$ cat src/rtl/alu_arbiter.sv
// Round-robin arbiter that sequences two requesters onto one shared ALU.
// Each op runs IDLE -> EXEC -> RESP and returns the result over valid/ready.
module alu_arbiter #(
    parameter int DATA_W = 16
) (
    input  logic              clk,
    input  logic              rst,
    input  logic              req0_valid,
    output logic              req0_ready,
    input  logic [DATA_W-1:0] req0_a,
    input  logic [DATA_W-1:0] req0_b,
    input  logic [6:0]        req0_cmd,
    input  logic              req1_valid,
    output logic              req1_ready,
    input  logic [DATA_W-1:0] req1_a,
    input  logic [DATA_W-1:0] req1_b,
    input  logic [6:0]        req1_cmd,
    output logic              rsp0_valid,
    input  logic              rsp0_ready,
    output logic              rsp1_valid,
    input  logic              rsp1_ready,
    output logic [DATA_W-1:0] rsp_out,
    output logic              rsp_ofl,
    output logic              rsp_z,
    output logic [DATA_W-1:0] alu_a,
    output logic [DATA_W-1:0] alu_b,
    output logic [2:0]        alu_op,
    output logic              alu_inva,
    output logic              alu_invb,
    output logic              alu_cin,
    output logic              alu_sign,
    input  logic [DATA_W-1:0] alu_out,
    input  logic              alu_ofl,
    input  logic              alu_z,
    output logic              busy
);

    typedef enum logic [1:0] {
        IDLE = 2'd0,
        EXEC = 2'd1,
        RESP = 2'd2
    } state_e;

    state_e            state_q, state_d;
    logic              owner_q, owner_d;
    logic              owner_last_q, owner_last_d;
    logic [DATA_W-1:0] a_q, a_d;
    logic [DATA_W-1:0] b_q, b_d;
    logic [6:0]        cmd_q, cmd_d;
    logic [DATA_W-1:0] out_q, out_d;
    logic              ofl_q, ofl_d;
    logic              z_q, z_d;

    logic gnt0, gnt1, rsp_hs;

    // On a tie the requester that did not own the last op wins.
    assign gnt0 = req0_valid & (~req1_valid | owner_last_q);
    assign gnt1 = req1_valid & (~req0_valid | ~owner_last_q);
    assign rsp_hs = owner_q ? rsp1_ready : rsp0_ready;

    always_comb begin
        state_d      = state_q;
        owner_d      = owner_q;
        owner_last_d = owner_last_q;
        a_d          = a_q;
        b_d          = b_q;
        cmd_d        = cmd_q;
        out_d        = out_q;
        ofl_d        = ofl_q;
        z_d          = z_q;
        req0_ready   = 1'b0;
        req1_ready   = 1'b0;
        unique case (state_q)
            IDLE: begin
                if (gnt0) begin
                    req0_ready = 1'b1;
                    a_d        = req0_a;
                    b_d        = req0_b;
                    cmd_d      = req0_cmd;
                    owner_d    = 1'b0;
                    state_d    = EXEC;
                end else if (gnt1) begin
                    req1_ready = 1'b1;
                    a_d        = req1_a;
                    b_d        = req1_b;
                    cmd_d      = req1_cmd;
                    owner_d    = 1'b1;
                    state_d    = EXEC;
                end
            end
            EXEC: begin
                out_d   = alu_out;
                ofl_d   = alu_ofl;
                z_d     = alu_z;
                state_d = RESP;
            end
            RESP: begin
                if (rsp_hs) begin
                    owner_last_d = owner_q;
                    state_d      = IDLE;
                end
            end
            default: state_d = IDLE;
        endcase
    end

    always_ff @(posedge clk) begin
        if (rst) begin
            state_q      <= IDLE;
            owner_q      <= 1'b0;
            owner_last_q <= 1'b1;
            a_q          <= '0;
            b_q          <= '0;
            cmd_q        <= '0;
            out_q        <= '0;
            ofl_q        <= 1'b0;
            z_q          <= 1'b0;
        end else begin
            state_q      <= state_d;
            owner_q      <= owner_d;
            owner_last_q <= owner_last_d;
            a_q          <= a_d;
            b_q          <= b_d;
            cmd_q        <= cmd_d;
            out_q        <= out_d;
            ofl_q        <= ofl_d;
            z_q          <= z_d;
        end
    end

    assign busy       = (state_q != IDLE);
    assign rsp0_valid = (state_q == RESP) & ~owner_q;
    assign rsp1_valid = (state_q == RESP) & owner_q;
    assign rsp_out    = out_q;
    assign rsp_ofl    = ofl_q;
    assign rsp_z      = z_q;
    assign alu_a      = a_q;
    assign alu_b      = b_q;
    assign alu_op     = cmd_q[6:4];
    assign alu_inva   = cmd_q[3];
    assign alu_invb   = cmd_q[2];
    assign alu_cin    = cmd_q[1];
    assign alu_sign   = cmd_q[0];

endmodule

$ cat config.mk
export PLATFORM = ihp-sg13g2
export DESIGN_NAME = alu_arbiter
export DESIGN_NICKNAME = d
export VERILOG_FILES = /design/src/rtl/alu_arbiter.sv
export SDC_FILE = /design/constraint.sdc
export NUM_CORES = 1
export LEC_CHECK = 0
export ABC_CLOCK_PERIOD_IN_PS = 800
export BUFFER_PORTS_ARGS = -buffer_cell sg13g2_buf_2
export CORE_MARGIN = 30
export CORE_UTILIZATION = 46
export CTS_BUF_LIST = sg13g2_buf_8
export CTS_CLUSTER_DIAMETER = 30
export DETAILED_ROUTE_END_ITERATION = 7
export HOLD_SLACK_MARGIN = 0.03
export PLACE_DENSITY_LB_ADDON = 0.25
export SYNTH_ARGS = -nofsm -noshare
export SYNTH_HDL_FRONTEND = slang
export SYNTH_SLANG_ARGS = --single-unit
$ cat constraint.sdc
create_clock -name clk -period 0.8 [get_ports clk]
set_input_delay 0 -clock clk [delete_from_list [all_inputs] [get_ports clk]]
set_output_delay 0 -clock clk [all_outputs]
set_load 0.005 [all_outputs]
Word level (Yosys, flattened, before mapping):

Cells that the tools add are included.

* equal/unequal tests: 4
* multiplexer cells: 18
* bitwise gates (word level): 10
* reductions and logical operators: 6

Operators by type and width (count)
* $mux 16: 4
* $mux 7: 2
* $mux 1: 8
* $mux 2: 3
* $pmux 2 s3: 1
* $reduce_and 2->1: 3
* $and 1x1->1: 4
* $not 1->1: 4
* $reduce_bool 2->1: 2
* $ne 3x3->1 const B: 1
* $eq 2x1->1 const B: 1
* $eq 2x2->1 const B: 1
* $logic_not 2->1: 1
* $ne 2x2->1 const B: 1
* $or 1x1->1: 2

* bits in registers: 61
* bits of input ports: 102
* output and inout bits: 62
* logic and storage cells: 47

Longest topological paths before layout:

Gate-level depths: netlist of run 1.

* word-level depth: 6
* depth in mapped cells: 5
* mapped depth without buffers: 4

Worst setup path before layout of run 1:

OpenSTA, ideal clock, no wires.

* path type: register -> register
* start: reg owner_last_q
* end: reg a_q[13] (netlist: alu_a[13])
* library setup time: 0.132 ns
* arrival time: 0.686 ns
* slack: -0.018 ns
* stages on the path, launching flop included: 6
* buffers on the path: 2
* period minus slack after synthesis: 0.818 ns
* cell sequence: dfrbpq_1 -> nand2b_2 -> buf_8 -> buf_16 -> a221oi_1 -> a221oi_1

* word-level cells in the longest chain between the ends: 5

RTL lines
* from (decl): line 46 `logic owner_last_q, owner_last_d;`
* from (signal assigned): line 121 `owner_last_q <= owner_last_d;`
* $not 1->1: line 58 `assign gnt1 = req1_valid & (~req0_valid | ~owner_last_q);`
* $or 1x1->1: line 58
* $and 1x1->1: line 58
* $reduce_bool 2->1 (no source line)
* $reduce_and 2->1 (no source line)
* to (signal assigned): line 112 `a_q <= '0;`
* to (signal assigned): line 122 `a_q <= a_d;`
* to (decl): line 47 `logic [DATA_W-1:0] a_q, a_d;`

Parallel ways exist; a longest one is shown, timed or not.
A chain may end at the register's enable or synchronous reset.

Worst setup path after layout of run 1:

* start: reg state_q[1]
* end: reg a_q[2] (netlist: alu_a[2])

* word-level cells in the longest chain between the ends: 2

RTL lines
* from (decl): line 44 `state_e state_q, state_d;`
* from (signal assigned): line 119 `state_q <= state_d;`
* $logic_not 2->1: line 73 `unique case (state_q)`
* $reduce_and 2->1 (no source line)

No other way between the ends.

==> results_dict.tcl, run 1 <==
set metrics [dict create \
    post_synthesis_share_of_cell_area_spent_on_and_or_nand_and_nor_gates 0.122 \
    worstPathMaxFanout 4 \
    clkTransAtPathRegs_ns 0.03 \
    area_fraction_in_compound_gates_after_synthesis 0.272 \
    timing_worst_setup_path_type "register to register" \
    worst_slew_margin_rel 0.934 \
    die-width_um 177 \
    pin_count_of_the_biggest_net_entering_global_routing 17 \
    power_internal_mw 7.13 \
    grt_setup_unrepaired "true" \
    worst_hold_path_type "input pin to register" \
    dr_total_vias 4150 \
    synth_seq_area_share 0.474 \
    max_clock_freq_mhz 1020 \
    drv_slew 0 \
    yosysTopAreaCell "sg13g2_dfrbpq_1" \
    synth.top_cell.area_share 0.474 \
    worstSetupEndpointType "register" \
    synth_xor_xnor_area_share 0 \
    combPwrFrac 0.200 \
    cp_max_stage_delay_ns 0.18 \
    status "finished, violations left" \
    cts_root_buf "sg13g2_buf_8" \
    vdd.ir_drop.worst_mv 23.5 \
    required_ns 0.86 \
    slowest_stage "sg13g2_dfrbpq_1" \
    detail_route.vias_per_cell 5.48 \
    cellPowerDensity_mw_per_mm2 849 \
    failed_checks "max-fanout violations, negative setup slack" \
    floorplan.rows 30 \
    share_clk_of_total_power 0.284 \
    fin_worst_skew_ns 0.00389 \
    max_slew.worst_pin.slew_ns 0.166 \
    floorplan.tapcells 0 \
    design.die.area_mm2 0.0313 \
    ys.warnings.count 1 \
    drt_iter0_markers 279 \
    pwr-share-seq 0.515 \
    dp_slack_ns -0.0959 \
    timing.critical_path.cells "nor2_2, buf_1, o21ai_1, buf_4, buf_8, a221oi_1" \
    layout_commonest_cell "sg13g2_buf_2" \
    grt_pass1_wl_um 29500 \
    core_region_area_mm2 0.0132 \
    clk-insertion-delay-late_ns 0.22 \
    antenna_cells 0 \
    buffer_ports.inserted 163 \
    final_min_period_over_clock_period 1.22 \
    finish.net_count 846 \
    area_growth_pct 67.1 \
    mappedNetlistArea_mm2 0.00630 \
    report.final.setup_viol 64 \
    clock_tree.htree_level_count 4 \
    post_synth_main_area_contributors "sg13g2_dfrbpq_1 47%, sg13g2_a221oi_1 18%, sg13g2_o21ai_1 6.0%" \
    routedWlPerCell_um 27.2 \
    cts_made_buffers 17 \
    clock_sinks 61 \
    worst_slack_ns -0.177 \
    start_util 0.476 \
    antenna_violating_nets_post_route 0 \
    final_hold_viol_count 0 \
    p_sw_mw 1.81 \
    design.portCount 164 \
    synth_area_per_cell_um2 16.4 \
    leakage_nw 273 \
    finalSetupTns_ns -7.12 \
    post-dp-hpwl_um 15600 \
    most-common-layout-cells "180 x sg13g2_buf_2, 78 x sg13g2_a221oi_1, 61 x sg13g2_tiehi, 60 x sg13g2_dlygate4sd3_1, 59 x sg13g2_dfrbpq_1" \
    die-height_um 177 \
    tritoncts "built" \
    synth_cell_types 24 \
    number_of_remaining_drc_errors 0 \
    max_fanout_violation_count 1 \
    synth_mux_area_frac 0 \
    main_combinational_cell_family_by_area_after_synthesis "compound AO/OA/AOI/OAI gates" \
    drv_cap 0 \
    finalWirelength_um 20600 \
    synth.ff_latch_count 61 \
    switching_share 0.203 \
    drt_first_pass_iters 7 \
    first_global_vias 4169 \
    grtUsageTotal 0.0853 \
    cp-start-kind "register" \
    final.min_clock_period_ns 0.977 \
    maximum_clock_path_buffer_count 2 \
    postSynthCellCount 385 \
    grt_antenna_before_repair 0 \
    drive_gt1_frac 0.338 \
    arrival_ns 1.04 \
    grt.overflow.total 0 \
    synth_top_flop_cell "sg13g2_dfrbpq_1" \
    gp_congestion 0.554 \
]
## stage by stage
stage | cell area [um2] | hold slack, ns | cells | total power, mW | utilization
after floorplan | 6740 | 0.0667 | 445 | 5.27 | -
after global placement | 8660 | 0.166 | 650 | 5.96 | 0.654
after detailed placement | 8660 | 0.168 | 650 | 5.99 | 0.654
after CTS | 10300 | 0.0822 | 751 | 8.84 | 0.781
after global routing | 10500 | 0.0952 | 757 | 9.27 | 0.796
final | 10500 | 0.103 | 757 | 8.94 | 0.796
## power by group through the flow
stage,Combinational (mW),Clock [mW],Sequential (mW)
floorplan,0.643,0,4.63
global placement,1.33,0,4.63
detailed placement,1.35,0,4.64
CTS,1.65,2.58,4.61
global route,1.93,2.71,4.62
finish,1.79,2.54,4.61
## flip-flops by register name, summed over array words and instances (netlist names)
register      count
alu_a            16
alu_b            16
rsp_out          16
cmd_q             7
state_q           2
owner_last_q      1
owner_q           1
rsp_ofl           1
rsp_z             1
## cell families after synthesis
| logic type | after synthesis |
|---|---|
| buffers and inverters | 89 |
| other | 1 |
| and+or+nand+nor | 92 |
| AOI/OAI and AO/OA | 142 |
| DFF | 61 |
## critical path, delay by kind of cell (launching register included)
family                 cells  cell delay, ns
AOI/OAI and AO/OA          2            0.24
and+or+nand+nor            1            0.10
DFF                        1            0.18
buffers and inverters      3            0.30
## area by class of cell
cell class                      instances  area, um2
Tie cell                               61        443
Fill cell                             530       2690
Clock inverter                         15       81.6
Sequential cell                        61       2990
Timing Repair Buffer                  326       3840
Multi-Input combinational cell        234       2530
Clock buffer                           17        401
Inverter                               43        247
## repair_timing
action | CTS | global route
pin swaps | 31 | 13
setup buffers | 9 | 7
hold buffers | 60 | 0
endpoints found under the hold margin | 59 | 0
gates resized for setup | 22 | 21
endpoints found under the setup margin | 59 | 66
## cells in the mapped netlist (3+ instances only)
cell type        instances
sg13g2_buf_4             4
sg13g2_and2_1           40
sg13g2_a221oi_1         78
sg13g2_buf_1             9
sg13g2_nand2_1          39
sg13g2_nand2b_1          3
sg13g2_buf_2            24
sg13g2_buf_8             8
sg13g2_o21ai_1          42
sg13g2_a21oi_1          21
sg13g2_dfrbpq_1         61
sg13g2_inv_1            40
## layer usage
metal | routed length (um) | vias up | global-route usage
Metal1 | - | 2109 | -
Metal3 | 8670 | 132 | 0.128
Metal2 | 11200 | 1907 | 0.223
Metal5 | 7 | - | 0
Metal4 | 757 | 2 | 0
## path summary, 6_finish.rpt
check / startpoint / to / slack [ns] / depth (start not counted)
max: state_q[1]$_SDFFE_PP0P_ / alu_a[2]$_SDFFE_PP0P_ / -0.18 / 6
min reg2reg: rsp_out[9]$_SDFFE_PP0P_ / rsp_out[9]$_SDFFE_PP0P_ / 0.30 / 2
max reg2reg: state_q[1]$_SDFFE_PP0P_ / alu_a[2]$_SDFFE_PP0P_ / -0.18 / 6
min: req0_a[11] / alu_a[11]$_SDFFE_PP0P_ / 0.10 / 4
(Power assumes the default switching activity.)
==> run 2, diff against run 1 <==
--- a/config.mk
+++ b/config.mk
@@ -8,8 +8,7 @@
 export ABC_CLOCK_PERIOD_IN_PS = 800
 export BUFFER_PORTS_ARGS = -buffer_cell sg13g2_buf_2
 export CORE_MARGIN = 30
-export CORE_UTILIZATION = 46
-export CTS_BUF_LIST = sg13g2_buf_8
+export CORE_UTILIZATION = 45
 export CTS_CLUSTER_DIAMETER = 30
 export DETAILED_ROUTE_END_ITERATION = 7
 export HOLD_SLACK_MARGIN = 0.03
==> constraint.sdc (replaced) <==
create_clock -name clk -period 0.8 [get_ports clk]
set_input_delay 0 -clock clk [delete_from_list [all_inputs] [get_ports clk]]
set_output_delay 0 -clock clk [all_outputs]
set_load 0.05 [all_outputs]
==> results_dict.tcl, run 2 (synthesis results as in run 1) <==
set metrics [dict create \
    post-place-cells 658 \
    finish.net_count 897 \
    worstPathMaxFanout 7 \
    first_global_vias 4547 \
    clock_sinks 61 \
    worstSetupEndpointType "register" \
    post-dp-hpwl_um 15700 \
    required_ns 0.97 \
    layout_commonest_cell "sg13g2_buf_2" \
    final_hold_viol_count 0 \
    drv_cap 0 \
    worst_hold_path_type "input pin to register" \
    timing.critical_path.mode_cell "sg13g2_buf_8" \
    slowest_stage "sg13g2_dfrbpq_1" \
    antenna_violating_nets_post_route 0 \
    failed_checks "max-fanout violations, negative setup slack" \
    dp_slack_ns -0.100 \
    grtUsageTotal 0.0947 \
    design.portCount 164 \
    r2r_setup_slack_ns -0.20 \
    drt_iter0_markers 338 \
    finish.utilization 0.854 \
    pin_count_of_the_biggest_net_entering_global_routing 17 \
    buffer_ports.inserted 163 \
    start_util 0.455 \
    clock_tree.htree_level_count 4 \
    report.final.setup_viol 66 \
    clk-insertion-delay-late_ns 0.33 \
    cts_made_buffers 17 \
    gp_congestion 0.565 \
    max_clock_freq_mhz 1000 \
    timing_worst_setup_path_type "register to register" \
    routed-wl-metal3_um 9670 \
    clkTransAtPathRegs_ns 0.03 \
    grt_setup_unrepaired "true" \
    floorplan.rows 31 \
    area_growth_pct 87.4 \
    routedWlPerCell_um 30.0 \
    antenna_cells 0 \
    finalWirelength_um 24200 \
    detail_route.vias_per_cell 5.82 \
    cts_root_buf "sg13g2_buf_4" \
    grt_pass1_wl_um 33300 \
    max_slew.worst_pin.slew_ns 0.235 \
    maximum_clock_path_buffer_count 2 \
    timing.critical_path.cells "nor2_2, buf_1, o21ai_1, buf_8, buf_8, a221oi_1" \
    final.min_clock_period_ns 0.996 \
    status "finished, violations left" \
    most-common-layout-cells "171 x sg13g2_buf_2, 92 x sg13g2_dlygate4sd3_1, 78 x sg13g2_a221oi_1, 66 x sg13g2_buf_8, 65 x sg13g2_buf_1" \
    floorplan.tapcells 0 \
    drv_slew 0 \
    cellPowerDensity_mw_per_mm2 836 \
    metal4RoutedLength_um 1640 \
    arrival_ns 1.16 \
    tritoncts "built" \
    n_fill_cell 433 \
    drive_gt1_frac 0.391 \
    cp-start-kind "register" \
    vdd.ir_drop.worst_mv 39.1 \
    die-width_um 178 \
    max_fanout_violation_count 1 \
    fin_worst_skew_ns 0.00560 \
    design.die.area_mm2 0.0318 \
    grt_antenna_before_repair 0 \
    leakage_nw 272 \
    dr_total_vias 4700 \
    worst_slew_margin_rel 0.906 \
    grt.overflow.total 0 \
    die-height_um 178 \
    drt_first_pass_iters 5 \
    core_region_area_mm2 0.0138 \
    drt-metal2-wl_um 12900 \
    finish.cell_count_without_fillers 808 \
    number_of_remaining_drc_errors 0 \
    cp_max_stage_delay_ns 0.18 \
    final_min_period_over_clock_period 1.24 \
    worst_slack_ns -0.196 \
]
-- run 2: changes by cell type in the layout (fill, tap and decap cells not counted), moves of 9 or more --
cell                  before  now
sg13g2_a21oi_1            18    4
sg13g2_a21oi_2             3   17
sg13g2_buf_1              43   65
sg13g2_buf_2             180  171
sg13g2_buf_8              46   66
sg13g2_dlygate4sd3_1      60   92
sg13g2_inv_1              55   42
sg13g2_nand2_1            37    5
sg13g2_nand2_2             2   34
-- run 2: worst paths after layout --
path | start | endpoint | cells past startpoint
worst min register to register | rsp_out[8]$_SDFFE_PP0P_ | rsp_out[8]$_SDFFE_PP0P_ | 2
worst min-delay path | req0_b[4] | alu_b[4]$_SDFFE_PP0P_ | 4
worst max register to register | state_q[1]$_SDFFE_PP0P_ | alu_b[2]$_SDFFE_PP0P_ | 6
worst max-delay path | state_q[1]$_SDFFE_PP0P_ | alu_b[2]$_SDFFE_PP0P_ | 6
-- run 2: stage by stage --
stage               setup TNS [ns]  power (mW)  area [um2]  hold slack [ns]
floorplan                 -0.00755        5.78        6750            0.106
global placement             -2.36        6.51        8810            0.169
detailed placement           -3.36        6.55        8810            0.170
CTS                          -6.85        9.63       11200           0.0328
global route                -11.49        10.3       11800           0.0392
finish                       -8.18        9.87       11800           0.0322
-- run 2: what timing repair did --
item                                   in CTS  in global routing
setup buffers                              13                 18
setup endpoints to repair                  60                 66
pin swaps                                  38                 43
endpoints found under the hold margin      61                  1
hold buffers                               91                  1
resized for setup                          33                 86
-- run 2: critical path: cells and delay by family, from the launching register on --
| kind | cells | cell delay [ns] |
|---|---|---|
| buffers and inverters | 3 | 0.29 |
| AO/OA/AOI/OAI | 2 | 0.27 |
| flip-flops | 1 | 0.18 |
| AND/OR/NAND/NOR | 1 | 0.08 |
-- run 2: final cells by class --
type / instances / area (um2) / area share
clock buffer: 29 / 479 / 0.0406
clock inverter: 3 / 16.3 / 0.00138
inverter: 43 / 245 / 0.0207
multi-input combinational: 234 / 2740 / 0.232
sequential: 61 / 2990 / 0.253
tie: 61 / 443 / 0.0375
timing repair buffer: 377 / 4900 / 0.415
-- run 2: per-layer routing --
| layer | part of all wire | global-route usage | up-vias |
|---|---|---|---|
| Metal2 | 0.53 | 0.250 | 2221 |
| Metal5 | 0.0012 | 0 | - |
| Metal1 | - | - | 2220 |
| Metal4 | 0.068 | 0.00537 | 5 |
| Metal3 | 0.40 | 0.136 | 254 |
-- run 2: power by group --
part / internal (mW) / total, mW / switching [mW]
Clock: 1.68 / 2.65 / 0.968
Sequential: 4.50 / 4.63 / 0.122
Combinational: 1.23 / 2.60 / 1.36
==> run 3, diff against run 2 <==
--- a/config.mk
+++ b/config.mk
@@ -5,10 +5,10 @@
 export SDC_FILE = /design/constraint.sdc
 export NUM_CORES = 1
 export LEC_CHECK = 0
-export ABC_CLOCK_PERIOD_IN_PS = 800
+export ABC_CLOCK_PERIOD_IN_PS = 1100
 export BUFFER_PORTS_ARGS = -buffer_cell sg13g2_buf_2
 export CORE_MARGIN = 30
-export CORE_UTILIZATION = 45
+export CORE_UTILIZATION = 50
 export CTS_CLUSTER_DIAMETER = 30
 export DETAILED_ROUTE_END_ITERATION = 7
 export HOLD_SLACK_MARGIN = 0.03
@@ -16,3 +16,4 @@
 export SYNTH_ARGS = -nofsm -noshare
 export SYNTH_HDL_FRONTEND = slang
 export SYNTH_SLANG_ARGS = --single-unit
+export TNS_END_PERCENT = 30
==> constraint.sdc (replaced) <==
create_clock -name clk -period 1.1 [get_ports clk]
set_input_delay 0 -clock clk [delete_from_list [all_inputs] [get_ports clk]]
set_output_delay 0 -clock clk [all_outputs]
set_load 0.05 [all_outputs]
==> results_dict.tcl, run 3 (synthesis results as in run 1) <==
set metrics [dict create \
    status "finished, violations left" \
    failed_checks "max-fanout violations" \
    layout_commonest_cell "sg13g2_buf_2" \
    clock_sinks 61 \
    finish.net_count 854 \
    cp-start-kind "register" \
    clk-insertion-delay-late_ns 0.33 \
    most-common-layout-cells "176 x sg13g2_buf_2, 93 x sg13g2_dlygate4sd3_1, 78 x sg13g2_a221oi_1, 61 x sg13g2_tiehi, 59 x sg13g2_dfrbpq_1" \
    floorplan.tapcells 0 \
    die-width_um 172 \
    routedWlPerCell_um 29.7 \
    clkTransAtPathRegs_ns 0.03 \
    total_power_mw 6.69 \
    start_util 0.514 \
    leakage_nw 221 \
    final_hold_viol_count 0 \
    maximum_clock_path_buffer_count 2 \
    gp_congestion 0.576 \
    worst_r2r_path_depth 5 \
    final_min_period_over_clock_period 0.965 \
    multi_input_area_mm2 0.00250 \
    post-place-cells 633 \
    dr_total_vias 4468 \
    drv_cap 0 \
    buffer_ports.inserted 163 \
    die-height_um 172 \
    timing.hold.worst_path_depth 4 \
    fin_worst_skew_ns 0.00386 \
    cts_root_buf "sg13g2_buf_4" \
    drt_first_pass_iters 4 \
    finish.utilization 0.845 \
    max_fanout_violation_count 1 \
    worst_hold_path_type "input pin to register" \
    worstSetupEndpointType "output pin" \
    number_of_remaining_drc_errors 0 \
    r2r_setup_slack_ns 0.05 \
    grt_setup_unrepaired "true" \
    core_region_area_mm2 0.0123 \
    drt_iter0_markers 379 \
    report.final.setup_viol 0 \
    detail_route.vias_per_cell 5.93 \
    design.die.area_mm2 0.0297 \
    antenna_violating_nets_post_route 0 \
    grt_antenna_before_repair 0 \
    grtUsageTotal 0.0982 \
    finalWirelength_um 22400 \
    area_growth_pct 64.4 \
    vdd.ir_drop.worst_mv 12.1 \
    worst_slew_margin_rel 0.917 \
    antenna_cells 0 \
    drv_slew 0 \
    floorplan.rows 29 \
    timing_worst_setup_path_type "register to output pin" \
    pin_count_of_the_biggest_net_entering_global_routing 17 \
    clock_tree.htree_level_count 4 \
    seq_area_mm2 0.00299 \
    cp_max_stage_delay_ns 0.20 \
    n_fill_cell 443 \
    finish.cell_count_without_fillers 753 \
    grt.overflow.total 0 \
    arrival_ns 1.06 \
    slowest_stage "sg13g2_dfrbpq_2" \
    max_slew.worst_pin.slew_ns 0.209 \
    post-dp-hpwl_um 15500 \
    final.min_clock_period_ns 1.06 \
    cellPowerDensity_mw_per_mm2 645 \
    drive_gt1_frac 0.286 \
    first_global_vias 4343 \
    design.portCount 164 \
    required_ns 1.10 \
    grt_pass1_wl_um 31600 \
    cts_made_buffers 17 \
    timing.critical_path.mode_cell "sg13g2_buf_8" \
    worstPathMaxFanout 8 \
    max_clock_freq_mhz 942 \
    tritoncts "built" \
    timing.critical_path.cells "nor2_2, inv_4, buf_8, buf_16, nor3_2, buf_8" \
]
==> run 3: cell types whose count changed in the layout (fill, tap and decap cells not counted), sizes merged <==
cell	before	now
buf	314	258
dlygate4sd3	92	93
==> run 3: worst paths after layout <==
path,to,startpoint
hold reg to reg,rsp_out[12]$_SDFFE_PP0P_,rsp_out[12]$_SDFFE_PP0P_
setup reg to reg,alu_a[14]$_SDFFE_PP0P_,owner_last_q$_SDFFE_PP1P_
setup / recovery,req0_ready,state_q[1]$_SDFFE_PP0P_
hold / removal,alu_a[10]$_SDFFE_PP0P_,req0_a[10]
==> run 3: what timing repair did <==
| item | 4_1_cts | 5_1_grt |
|---|---|---|
| endpoints found under the setup margin | 1 | 28 |
| hold buffers | 93 | 0 |
| hold endpoints to repair | 61 | 0 |
| setup buffers | 1 | 6 |
| gates resized for setup | 10 | 10 |
| pin swaps | 2 | 5 |
==> run 3: metal layers <==
metal   track usage  vias to the layer above  routed length, um
Metal1            -                     2116                  -
Metal5            0                        -                  0
Metal4       0.0105                        0               1690
Metal2        0.262                     2073              11800
Metal3        0.136                      279               8890
==> run 3: layout make-up <==
cell class	count	share of cell area
clock buffer	17	0.0378
clock inverter	3	0.00158
inverter	43	0.0238
multi-input combinational	234	0.241
sequential	61	0.289
tie	61	0.0427
timing repair buffer	334	0.364
==> run 3: worst max-delay path, delay by kind of cell (launching register included) <==
family	cells	cell delay, ns
and+or+nand+nor	2	0.21
buffers and inverters	4	0.32
DFF	1	0.20
==> run 3: through the flow <==
stage	hold slack (ns)	setup TNS, ns	setup slack (ns)	cell area [um2]
after CTS	0.0326	0	0.00871	10300
final	0.0379	0	0.0384	10400
after floorplan	0.106	0	0.0713	6740
after global routing	0.0345	-0.0488	-0.0232	10400
after global placement	0.162	0	0.112	8280
after detailed placement	0.171	0	0.0264	8280
==> run 3: report_power, final <==
group	switching, mW	internal, mW
clock network	0.656	1.10
registers	0.0812	3.28
logic	0.910	0.659
total	1.65	5.04
